File: config.mk
export PLATFORM = ihp-sg13g2
export DESIGN_NAME = sine_sample_gen
export DESIGN_NICKNAME = d
export VERILOG_FILES = /design/src/rtl/sine_sample_gen.sv
export SDC_FILE = /design/constraint.sdc
export NUM_CORES = 1
export LEC_CHECK = 0
export BUFFER_PORTS_ARGS = -buffer_cell sg13g2_buf_2
export CAP_MARGIN = 20
export CORE_MARGIN = 35
export CORE_UTILIZATION = 50
export DETAILED_ROUTE_END_ITERATION = 10
export PLACE_DENSITY = 0.7
export SETUP_SLACK_MARGIN = 0.4
export SKIP_LAST_GASP = 1
export SYNTH_ARGS = -nofsm -noshare
export SYNTH_HDL_FRONTEND = slang
export SYNTH_SLANG_ARGS = --single-unit
File: constraint.sdc
create_clock -name Clk -period 1.6 [get_ports Clk]
set_input_delay 0.4 -clock Clk [delete_from_list [all_inputs] [get_ports Clk]]
set_output_delay 0.4 -clock Clk [all_outputs]
set_load 0.005 [all_outputs]
File: src/rtl/sine_sample_gen.sv
// DDS sine sample source: phase accumulator, quarter-wave LUT and a 3-stage pipeline
// feeding the DAC serializer through a valid/ready hand-off with a sticky overrun flag.
module sine_sample_gen #(
    parameter int DATA_BITS     = 12,
    parameter int PHASE_BITS    = 16,
    parameter int LUT_ADDR_BITS = 6,
    parameter int SAMPLE_DIV    = 2000
) (
    input  logic                  Clk,
    input  logic                  Rst,
    input  logic                  En,
    input  logic [PHASE_BITS-1:0] Phase_inc,
    input  logic                  Ready,
    output logic                  Valid,
    output logic [DATA_BITS-1:0]  DATAOUT,
    output logic                  Overrun
);
    localparam int MAG_BITS  = DATA_BITS - 1;
    localparam int CNT_BITS  = $clog2(SAMPLE_DIV);
    localparam int PHASE_TOP = 2 + LUT_ADDR_BITS;
    localparam logic [CNT_BITS-1:0]  CNT_LAST  = CNT_BITS'(SAMPLE_DIV - 1);
    localparam logic [DATA_BITS-1:0] MID_SCALE = {1'b1, {MAG_BITS{1'b0}}};

    // round(2047 * sin(pi/2 * (i + 0.5) / 64)); the half-step offset keeps the table symmetric.
    localparam int unsigned LUT_ROM [64] = '{
          25,   75,  126,  176,  226,  275,  325,  375,
         424,  473,  522,  570,  618,  666,  713,  760,
         807,  852,  898,  943,  987, 1031, 1074, 1116,
        1158, 1199, 1239, 1279, 1318, 1356, 1393, 1430,
        1465, 1500, 1533, 1566, 1598, 1629, 1659, 1688,
        1716, 1743, 1769, 1793, 1817, 1840, 1861, 1881,
        1901, 1919, 1936, 1951, 1966, 1979, 1992, 2003,
        2012, 2021, 2028, 2035, 2039, 2043, 2046, 2047
    };

    logic [CNT_BITS-1:0]      cnt_q, cnt_d;
    logic [PHASE_BITS-1:0]    phase_acc_q, phase_acc_d;
    logic                     s1_v_q, s1_v_d;
    logic [PHASE_TOP-1:0]     s1_phase_q, s1_phase_d;
    logic                     s2_v_q, s2_v_d;
    logic [1:0]               s2_quad_q, s2_quad_d;
    logic [MAG_BITS-1:0]      s2_mag_q, s2_mag_d;
    logic                     s3_v_q, s3_v_d;
    logic [DATA_BITS-1:0]     s3_sample_q, s3_sample_d;
    logic                     valid_q, valid_d;
    logic [DATA_BITS-1:0]     dataout_q, dataout_d;
    logic                     overrun_q, overrun_d;

    logic                     tick;
    logic [1:0]               quad;
    logic [LUT_ADDR_BITS-1:0] addr;
    logic [LUT_ADDR_BITS-1:0] lut_idx;

    // NOTE: every always_comb output gets a default first so no path can infer a latch.
    always_comb begin
        tick        = En && (cnt_q == CNT_LAST);
        cnt_d       = '0;
        phase_acc_d = '0;
        if (En) begin
            cnt_d       = tick ? '0 : cnt_q + 1'b1;
            phase_acc_d = tick ? phase_acc_q + Phase_inc : phase_acc_q;
        end

        s1_v_d     = tick;
        s1_phase_d = tick ? phase_acc_q[PHASE_BITS-1 -: PHASE_TOP] : s1_phase_q;

        quad      = s1_phase_q[PHASE_TOP-1 -: 2];
        addr      = s1_phase_q[LUT_ADDR_BITS-1:0];
        lut_idx   = quad[0] ? ~addr : addr;
        s2_v_d    = s1_v_q;
        s2_quad_d = quad;
        s2_mag_d  = MAG_BITS'(LUT_ROM[lut_idx]);

        // Lower half is 2047 - mag, i.e. the one's complement of mag with a 0 MSB.
        s3_v_d      = s2_v_q;
        s3_sample_d = s2_quad_q[1] ? {1'b0, ~s2_mag_q} : {1'b1, s2_mag_q};

        valid_d   = valid_q;
        dataout_d = dataout_q;
        overrun_d = overrun_q;
        if (s3_v_q) begin
            valid_d   = 1'b1;
            dataout_d = s3_sample_q;
            overrun_d = overrun_q | (valid_q & ~Ready);
        end else if (valid_q && Ready) begin
            valid_d = 1'b0;
        end
    end

    // NOTE: state registers use non-blocking assignments so every flop samples pre-edge values.
    always_ff @(posedge Clk) begin
        if (Rst) begin
            cnt_q       <= '0;
            phase_acc_q <= '0;
            s1_v_q      <= 1'b0;
            s2_v_q      <= 1'b0;
            s3_v_q      <= 1'b0;
            valid_q     <= 1'b0;
            dataout_q   <= MID_SCALE;
            overrun_q   <= 1'b0;
        end else begin
            cnt_q       <= cnt_d;
            phase_acc_q <= phase_acc_d;
            s1_v_q      <= s1_v_d;
            s2_v_q      <= s2_v_d;
            s3_v_q      <= s3_v_d;
            valid_q     <= valid_d;
            dataout_q   <= dataout_d;
            overrun_q   <= overrun_d;
        end
    end

    // NOTE: pipeline data registers carry no reset; their valid bits decide whether they matter.
    always_ff @(posedge Clk) begin
        s1_phase_q  <= s1_phase_d;
        s2_quad_q   <= s2_quad_d;
        s2_mag_q    <= s2_mag_d;
        s3_sample_q <= s3_sample_d;
    end

    assign Valid   = valid_q;
    assign DATAOUT = dataout_q;
    assign Overrun = overrun_q;

endmodule

* Yosys cells after proc, flatten, opt, wreduce, memory -nomap -nowiden
Memories as Yosys holds them, arrays and structs flattened. A register that Yosys moved wholly into a read port is not among the register bits.
Index checks and enable logic that the tools add are counted.
Widths: inputs -> output; s select.
** Cells by class
- Magnitude comparators :: 1
- Bitwise operators :: 7
- Mux-type cells :: 4
- Add/subtract/negate cells :: 2
- Reductions and logical operators :: 7
- Equal/unequal tests :: 1
** Operators with widths (count)
- $add 16x16->16 :: 1
- $mux 12 :: 1
- $add 11x1->11 const B :: 1
- $eq 11x11->1 const B :: 1
- $not 11->11 :: 1
- $ge 7x7->1 const B :: 1
- $not 6->7 :: 1
- $mux 6 :: 1
- $not 6->6 :: 1
- $reduce_or 3->1 :: 1
- $logic_and 1x1->1 :: 2
- $mux 1 :: 2
- $not 1->1 :: 2
- $reduce_and 2->1 :: 1
- $reduce_bool 2->1 :: 1
- $reduce_or 2->1 :: 1
- $and 1x1->1 :: 1
- $logic_not 1->1 :: 1
- $or 1x1->1 :: 1
** Storage, ports and cells
- Memory bits (read-only) :: 2048
- Word-level logic and storage cells :: 34
- Memories kept :: 1
- Output and inout bits :: 14
- Flip-flop bits (word level) :: 66
- Bits of input ports :: 20
** Memories
- (name not given) :: depth 64, width 32, read ports 1, clocked after Yosys merged registers in 1, wr ports 0, RTL line 72 : s2_mag_d = MAG_BITS'(LUT_ROM[lut_idx]);

* Depth between registers and ports, before layout
Gate-level depths: netlist of run 1.
- Depth after elaboration :: 6
- Depth in mapped cells :: 11
- Depth with buffers taken out :: 9

* Least setup slack after synthesis of run 1
Ideal clock, no wire load.
- Path type :: input port to flip-flop
- Start point :: input Phase_inc[3]
- End point :: register phase_acc_q[13]
- Setup slack :: 0.059 ns
- Library setup time :: 0.130 ns
- Path buffers :: 1
- Arrival time :: 1.411 ns
- Data required time :: 1.470 ns
- Stages on the path :: 10
- Cell sequence :: a22oi_1 o21ai_1 o21ai_1 a21o_1 nand3_1 buf_2 a21o_1 a221oi_1 nor2_1 o21ai_1
** On the way
- Longest elaborated chain between the ends :: 1
** RTL lines
- start, declared :: RTL line 12 : input logic [PHASE_BITS-1:0] Phase_inc,
- $add 16x16->16 :: RTL line 61 : phase_acc_d = tick ? phase_acc_q + Phase_inc : phase_acc_q;
- end signal, assigned :: RTL line 103 : phase_acc_q <= phase_acc_d;
- end, declared :: RTL line 37 : logic [PHASE_BITS-1:0] phase_acc_q, phase_acc_d;
No other way between the ends.
A chain may end at the register's enable or synchronous reset.

* Worst setup path after layout of run 1
- Start point :: register phase_acc_q[10]
- End point :: register phase_acc_q[15]
** On the way
- Longest elaborated chain between the ends :: 1
** RTL lines (RTL line)
- $add 16x16->16 :: 61
No other way between the ends.

==> flow_summary.ini, run 1 <==
[yosys]
syn_area_sq_mm = 0.00982
syn_avg_cell_area_sq_um = 13.5
ys_seq_elements = 76
ys_warn_count = 1
ys_seq_area_share_pct = 37.9
synthFlopType = dfrbpq_1
synth_top_area_share_pct = 37.9
synth.area.top_cells = dfrbpq_1, o21ai_1, nor2_1
synthDistinctLibCells = 34
yosysTopAreaCell = dfrbpq_1
synthCells = 728

[timing]
drv_fanout = 1
finalHoldViolations = 0
fmax_mhz = 655
drv_slew = 0
timing.final.crit_share_pct = 95.4
worst_pin_slew_ps = 219
fin_skew_ps = 7.36
max-slew-margin-rel_pct = 91.3
fin_crit_ps = 1530
finalSetupViolCount = 0
rsz0062_at_grt = true

[route]
first_pass_iters = 4
drc_errors = 0
wl_per_cell_um = 23.4
vias_per_cell = 6.20
drt_iter0_markers = 550
totalWireLength_um = 22700
vias = 6009
ant_nets = 0

[run_status]
status = complete, but fails checks
violations = fanout limit

[place]
place_hpwl_um = 16100
portBuffers = 33
place.gp.congestion = 0.495
post_dp_cell_area_sq_mm = 0.0109
dp.cells = 880

[finish]
stdcell_area_sq_mm = 0.0130
nFillCells = 920
layout_common_cells = buf_1, o21ai_1, nand2_1
syn_to_final_growth_pct = 32.1
final_nets = 987
layout_commonest_cell = buf_1
final_layout_size_suffix_gt1_share_pct = 21.7
insertedDiodeCount = 0
final_cells = 969

[global_route]
grt_pass1_vias = 5492
grt_max_degree = 17
grt.total_usage_pct = 6.28
grt_first_pass_wirelength_um = 33700
antenna_found_initial = 0
overflow = 0

[floorplan]
rows = 36
start_util_pct = 51.7
taps = 0
die_w_um = 210
core_sq_mm = 0.0190
dieHeight_um = 210
io_pins = 34
dieArea_sq_mm = 0.0442

[clocking]
cts_sinks = 76
clk_latency_ps = 290
cts.htree.levels = 4
cts_tree = built
cts_buffer_depth = 2
numCtsBuffers = 17
clk_root_buffer_cell = buf_8
path_clk_slew_ps = 30
cts_hold_buf = 0

[worst_setup_path]
slowest_stage = dfrbpq_2
path_buf_inv = 3
path_max_fanout = 4
crit_start = phase_acc_q[10]
crit_type = reg2reg
r2r-start = phase_acc_q[10]
cp-start-kind = flop
arrival_ps = 1700
cp_top_family = compound AO/OA/AOI/OAI gates
end_kind = flop
slowest_delay_ps = 210
worstPathRequired_ps = 1770
worstPathCellList = inv_2, a221oi_1, buf_2, o21ai_1, a21o_1, nand4_1, nand4_1, buf_2, mux2_1, o21ai_1, nand2b_1

[power]
power.leakage_nw = 467
ir_drop_mv = 6.51
p_sw_mw = 0.696
p_comb_share_pct = 2.5
sequentialPowerShare_pct = 52.9
power.density_mw_per_mm2 = 366
netSwitchingFraction_pct = 14.7
power.share.clock_pct = 44.7
power.internal_mw = 4.05

[worst_hold_path]
hold_start = s1_phase_q[7]
hold_path_class = reg2reg

[job]
drv_cap = 0
-- path summary, 6_finish.rpt --
check             slack [ps]  cells after the start              end
setup / recovery          70                     11  phase_acc_q[15]
hold / removal           210                      0     s2_quad_q[1]
setup reg to reg          70                     11  phase_acc_q[15]
hold reg to reg          210                      0     s2_quad_q[1]
-- flip-flops by register name, summed over array words and instances (netlist names) --
name,cells
Valid,1
s3_v_q,1
Overrun,1
cnt_q,11
s1_v_q,1
phase_acc_q,16
DATAOUT,12
s2_v_q,1
s1_phase_q,8
s2_quad_q,1
s2_mag_q,11
s3_sample_q,12
-- metal layers --
layer,global-route usage [%],wire [um],vias to the layer above
Metal3,9.99,9680,309
Metal2,15.6,11400,2743
Metal5,0,29,-
Metal4,0.0776,1530,2
Metal1,-,-,2955
-- metrics by stage --
step	setup TNS, ps	total power, mW	util [%]	hold WS (ps)	setup WS, ps
3_3_place_gp	-282	2.62	57.6	204	-109
5_1_grt	0	4.87	68.3	218	15.4
2_1_floorplan	0	2.58	-	193	80.9
4_1_cts	0	4.76	64.4	212	160
6_report	0	4.74	68.3	208	73.6
3_5_place_dp	-638	2.62	57.6	204	-152
-- cell type report --
cell class | count | area (sq um) | share of cell area (%)
Tie cell | 76 | 552 | 4.25
Inverter | 24 | 156 | 1.20
Sequential cell | 76 | 3770 | 29.0
Clock buffer | 17 | 749 | 5.78
Timing Repair Buffer | 208 | 2050 | 15.8
Multi-Input combinational cell | 564 | 5680 | 43.7
Clock inverter | 4 | 21.8 | 0.168
-- power by group through the flow --
stage,registers (mW),logic (mW),clock network (mW)
6_report,2.51,0.117,2.12
5_1_grt,2.51,0.130,2.24
2_1_floorplan,2.52,0.0560,0
3_5_place_dp,2.52,0.0986,0
4_1_cts,2.51,0.101,2.15
3_3_place_gp,2.52,0.0952,0
-- what timing repair did --
action,CTS,global route
endpoints found under the setup margin,40,40
gates resized for setup,91,93
setup buffers,33,35
pin swaps,26,54
-- synthesized netlist by cell type (2+ instances only) --
cell type,count
nor3_1,16
or2_1,11
buf_8,5
buf_2,9
a22oi_1,27
o21ai_1,106
dfrbpq_1,76
nand4_1,9
buf_1,48
a21oi_1,48
nand3b_1,3
mux4_1,2
and4_1,2
nor4_1,5
and2_1,7
a21o_1,13
nand2b_1,23
and3_1,5
a221oi_1,15
or3_1,3
nor2b_1,11
nand2_1,93
nand3_1,17
mux2_1,8
xor2_1,22
nor2_1,95
xnor2_1,19
inv_1,24
-- logic make-up (layout without fill, tap and decap cells) --
| group | Yosys count | after routing | share of synthesized area [%] |
|---|---|---|---|
| AOI/OAI and AO/OA | 209 | 209 | 21.1 |
| DFF | 76 | 76 | 37.9 |
| and+or+nand+nor | 304 | 304 | 25.5 |
| buffers and inverters | 87 | 253 | 7.06 |
| xor gates and xnor gates | 41 | 41 | 6.06 |
| other | 1 | 76 | 0.0739 |
| muxes | 10 | 10 | 2.25 |
Note: power is estimated with default switching activity, not from simulation.
==> run 2, diff against run 1 <==
--- a/config.mk
+++ b/config.mk
@@ -5,12 +5,14 @@
 export SDC_FILE = /design/constraint.sdc
 export NUM_CORES = 1
 export LEC_CHECK = 0
+export ABC_AREA = 1
 export BUFFER_PORTS_ARGS = -buffer_cell sg13g2_buf_2
 export CAP_MARGIN = 20
 export CORE_MARGIN = 35
 export CORE_UTILIZATION = 50
+export CTS_CLUSTER_SIZE = 4
 export DETAILED_ROUTE_END_ITERATION = 10
-export PLACE_DENSITY = 0.7
+export PLACE_DENSITY = 0.73
 export SETUP_SLACK_MARGIN = 0.4
 export SKIP_LAST_GASP = 1
 export SYNTH_ARGS = -nofsm -noshare
==> flow_summary.ini, run 2 <==
[run_status]
status = complete, but fails checks
violations = fanout limit, setup timing

[finish]
final_layout_size_suffix_gt1_share_pct = 26.9
ff_latch_area_sq_mm = 0.00374
final_cells = 781
insertedDiodeCount = 0
multi_input_area_sq_mm = 0.00354
nFillCells = 658
final_nets = 799
top_register = phase_acc_q
layout_common_cells = buf_1, tiehi, dfrbpq_1
syn_to_final_growth_pct = 36.3
largest_register_ffs = 16
layout_commonest_cell = buf_1

[worst_setup_path]
arrival_ps = 1970
slowest_delay_ps = 190
worstPathCellList = nor2_1, o21ai_1, nand2_2, nand2_2, nand2_2, nand2_2, buf_1, nand2_2, nand2_2, nand2_2, nand2_2, nand3_1, nand2_2, nand3_1, buf_1, nand2_2, nand2_2, nand2_2, nand2_2, nand2_2, nand2_2, nand2_2, nand2_2, a21oi_2
cp_top_family = simple AND/OR/NAND/NOR gates
end_kind = flop
worstPathRequired_ps = 1800
path_max_fanout = 3
path_buf_inv = 2
cp_common_cell = nand2_2
crit_type = reg2reg
slowest_stage = dfrbpq_2
cp-start-kind = flop

[floorplan]
dieHeight_um = 193
dieArea_sq_mm = 0.0374
rows = 31
core_sq_mm = 0.0144
taps = 0
start_util_pct = 52.8
die_w_um = 193
io_pins = 34

[timing]
finalHoldViolations = 0
drv_fanout = 1
max-slew-margin-rel_pct = 90.8
rsz0062_at_grt = true
holdWs_ps = 212
worst_pin_slew_ps = 232
finalSetupViolCount = 8
finalWorstSetupSlack_ps = -165
timing.final.crit_share_pct = 110
drv_slew = 0
fin_skew_ps = 4.89
fmax_mhz = 567
fin_crit_ps = 1760

[global_route]
grt_max_degree = 17
grt_pass1_vias = 4003
grt_first_pass_wirelength_um = 23600
grt.total_usage_pct = 5.33
overflow = 0
antenna_found_initial = 0

[yosys]
syn_avg_cell_area_sq_um = 14.8
syn_area_sq_mm = 0.00761
synth_common_cells = dfrbpq_1, nand2_1, nor2_1, o21ai_1, inv_1
synthCells = 514
ys_seq_elements = 76
synth_top_area_share_pct = 48.9
synth.most_common_cell = dfrbpq_1
synthFlopType = dfrbpq_1
ys_warn_count = 1
ys_seq_area_share_pct = 48.9
synth.area.top_cells = dfrbpq_1, o21ai_1, nand2_1
yosysTopAreaCell = dfrbpq_1
synthDistinctLibCells = 31

[route]
first_pass_iters = 4
ant_nets = 0
wl_per_cell_um = 20.9
drc_errors = 0
vias_per_cell = 5.46
drt_iter0_markers = 304
vias = 4262
totalWireLength_um = 16300

[clocking]
clk_root_buffer_cell = buf_4
cts_hold_buf = 0
clk_latency_ps = 330
numCtsBuffers = 17
path_clk_slew_ps = 30
cts_tree = built
cts.htree.levels = 4
cts_sinks = 76
cts_buffer_depth = 2

[place]
dp.cells = 660
place_hpwl_um = 10300
place.gp.congestion = 0.502
portBuffers = 33

[power]
ir_drop_mv = 10.2
total_power_mw = 3.91
power.density_mw_per_mm2 = 377
power.leakage_nw = 326

[worst_hold_path]
hold_path_class = reg2reg

[job]
drv_cap = 0
run 2: layout make-up:
class,count,share of cell area (%)
tie,76,5.32
clock inverter,4,0.210
multi-input combinational,352,34.2
sequential,76,36.1
inverter,67,4.67
clock buffer,17,3.78
timing repair buffer,189,15.7
run 2: worst paths after layout:
path	from	to	cells after the start	slack [ps]
setup / recovery	phase_acc_q[1]	phase_acc_q[15]	24	-160
hold / removal	s1_phase_q[7]	s2_quad_q[1]	0	210
setup reg to reg	phase_acc_q[1]	phase_acc_q[15]	24	-160
hold reg to reg	s1_phase_q[7]	s2_quad_q[1]	0	210
run 2: power breakdown:
group / total (mW) / switching [mW] / internal (mW)
sequential: 2.54 / 0.00103 / 2.54
clock: 1.26 / 0.502 / 0.759
combinational: 0.103 / 0.0666 / 0.0359
total: 3.91 / 0.569 / 3.34
run 2: worst register-to-register path: stages, from the launching register on:
cell,delay [ps]
dfrbpq_2,190
nor2_1,50
o21ai_1,140
nand2_2,80
nand2_2,50
nand2_2,60
nand2_2,40
buf_1,80
nand2_2,50
nand2_2,40
nand2_2,50
nand2_2,30
nand3_1,110
nand2_2,50
nand3_1,90
buf_1,90
nand2_2,40
nand2_2,60
nand2_2,40
nand2_2,50
nand2_2,50
nand2_2,50
nand2_2,40
nand2_2,50
a21oi_2,60
run 2: through the flow:
step	area (sq um)	setup TNS, ps	util (%)	setup WS, ps
floorplan	8240	-362	-	-163
global placement	8780	-882	61.0	-206
detailed placement	8780	-1350	61.0	-284
CTS	9850	-13.6	68.4	-7.68
global route	10400	-1870	72.0	-305
finish	10400	-801	72.0	-165
run 2: routing by layer:
metal	wire (um)	global-route usage [%]	vias up	part of all wire (%)
Metal1	-	-	2183	-
Metal2	8680	13.8	1880	53
Metal3	6510	8.09	195	40
Metal4	1140	0.0590	4	6.9
Metal5	11	0	-	0.067
run 2: cell families (layout without fill, tap and decap cells):
kind of cell    count (synthesis)  count (layout)  synth area share, %
simple gates                  198             198                 21.4
other cells                     1              76               0.0954
mux                             3               3                0.715
flops                          76              76                 48.9
buf+inv                        85             277                 7.61
xor+xnor                       34              34                 6.49
compound gates                117             117                 14.7
run 2: repair_timing:
action / CTS / global route
pin swaps: 23 / 44
resized for setup: 63 / 53
endpoints found under the setup margin: 37 / 38
setup buffers: 61 / 39
==> run 3, diff against run 2 <==
--- a/config.mk
+++ b/config.mk
@@ -13,7 +13,6 @@
 export CTS_CLUSTER_SIZE = 4
 export DETAILED_ROUTE_END_ITERATION = 10
 export PLACE_DENSITY = 0.73
-export SETUP_SLACK_MARGIN = 0.4
 export SKIP_LAST_GASP = 1
 export SYNTH_ARGS = -nofsm -noshare
 export SYNTH_HDL_FRONTEND = slang
==> flow_summary.ini, run 3 (synthesis results as in run 2) <==
[timing]
finalHoldViolations = 0
finalSetupViolCount = 3
drv_fanout = 1
max-slew-margin-rel_pct = 88.8
rsz0062_at_grt = true
drv_slew = 0
fin_crit_ps = 1640
fin_skew_ps = 4.90
fmax_mhz = 611
finalWorstSetupSlack_ps = -37.8
worst_pin_slew_ps = 282
fin_tns_setup_ps = -99.3
timing.final.crit_share_pct = 102

[clocking]
cts.htree.levels = 4
cts_sinks = 76
clk_root_buffer_cell = buf_4
cts_hold_buf = 0
path_clk_slew_ps = 40
clk_latency_ps = 330
cts_buffer_depth = 2
cts_tree = built
numCtsBuffers = 17

[floorplan]
die_w_um = 193
core_sq_mm = 0.0144
dieArea_sq_mm = 0.0374
rows = 31
start_util_pct = 52.8
taps = 0
io_pins = 34
dieHeight_um = 193

[worst_setup_path]
arrival_ps = 1850
end_kind = flop
ff2ff_setup_slack_ps = -40
crit_type = reg2reg
worstPathRequired_ps = 1810
cp-start-kind = flop
path_max_fanout = 2

[finish]
insertedDiodeCount = 0
final_nets = 722
layout_commonest_cell = tiehi
final_layout_size_suffix_gt1_share_pct = 14.2
largest_register_ffs = 16
syn_to_final_growth_pct = 22.7
layout_common_cells = tiehi, buf_1, dfrbpq_1
stdcell_area_sq_mm = 0.00934
final_core_util_pct = 64.8
nFillCells = 774
final_cells = 704
top_register = phase_acc_q

[route]
metal4_length_um = 500
drt_iter0_markers = 149
first_pass_iters = 4
drt-metal2-wl_um = 6750
ant_nets = 0
drc_errors = 0
vias = 3647
totalWireLength_um = 12800
vias_per_cell = 5.18
wl_per_cell_um = 18.2
wl_metal3_um = 5560

[place]
post_dp_cell_area_sq_mm = 0.00880
portBuffers = 33
dp.cells = 671
post-place-ws_ps = -288
place_hpwl_um = 10200
place.gp.congestion = 0.496

[power]
power.density_mw_per_mm2 = 416
power.leakage_nw = 358
ir_drop_mv = 10.8

[global_route]
grt_pass1_vias = 3668
antenna_found_initial = 0
grt_first_pass_wirelength_um = 20800
grt.total_usage_pct = 4.70
overflow = 0
grt_max_degree = 17

[run_status]
status = complete, but fails checks
violations = fanout limit, setup timing

[job]
drv_cap = 0

[worst_hold_path]
hold_path_class = reg2reg
==> run 3: power breakdown <==
group,switching (mW),internal [mW]
Clock,0.485,0.760
Sequential,0.000984,2.54
Combinational,0.0626,0.0336
==> run 3: stage by stage <==
step                      total power [mW]  hold slack [ps]
after global placement                2.66              202
after floorplan                       2.62              193
after CTS                             3.91              213
after global routing                  4.00              220
final                                 3.88              211
after detailed placement              2.66              204
==> run 3: worst paths after layout <==
path / startpoint / end / depth (start not counted)
hold / removal: s1_phase_q[7] / s2_quad_q[1] / 0
setup reg to reg: phase_acc_q[0] / phase_acc_q[14] / 19
setup / recovery: phase_acc_q[0] / phase_acc_q[14] / 19
hold reg to reg: s1_phase_q[7] / s2_quad_q[1] / 0
==> run 3: routing by layer <==
metal	vias to the layer above	track usage (%)	share of wire, %
Metal4	0	0.0590	3.9
Metal1	2026	-	-
Metal3	86	7.70	43
Metal2	1535	11.4	53
Metal5	-	0	0
==> run 3: layout make-up <==
| type | instances | area [sq um] | area share, % |
|---|---|---|---|
| Sequential cell | 76 | 3730 | 39.9 |
| Multi-Input combinational cell | 352 | 3320 | 35.6 |
| Timing Repair Buffer | 112 | 887 | 9.50 |
| Tie cell | 76 | 552 | 5.91 |
| Inverter | 67 | 432 | 4.63 |
| Clock buffer | 17 | 392 | 4.20 |
| Clock inverter | 4 | 21.8 | 0.233 |
==> run 3: repair_timing <==
item / CTS / global route
endpoints found under the setup margin: 2 / 15
setup buffers: 5 / 10
pin swaps: 2 / 8
gates resized for setup: 2 / 11
==> run 3: worst max-delay path: stages (launching register included) <==
cell and delay (ps):
dfrbpq_2 190, nand2_2 60, o21ai_1 140, nand2_2 70, nand2_2 40, nand2_2 50
nand2_2 50, nand2_2 60, nand2_2 40, nand2_2 50, nand2_2 40, nand3_1 100
nand2_2 60, nand3_1 110, nand3_1 80, nand3_1 110, nand2b_2 50, nand2_2 40
xnor2_1 100, a21oi_2 60
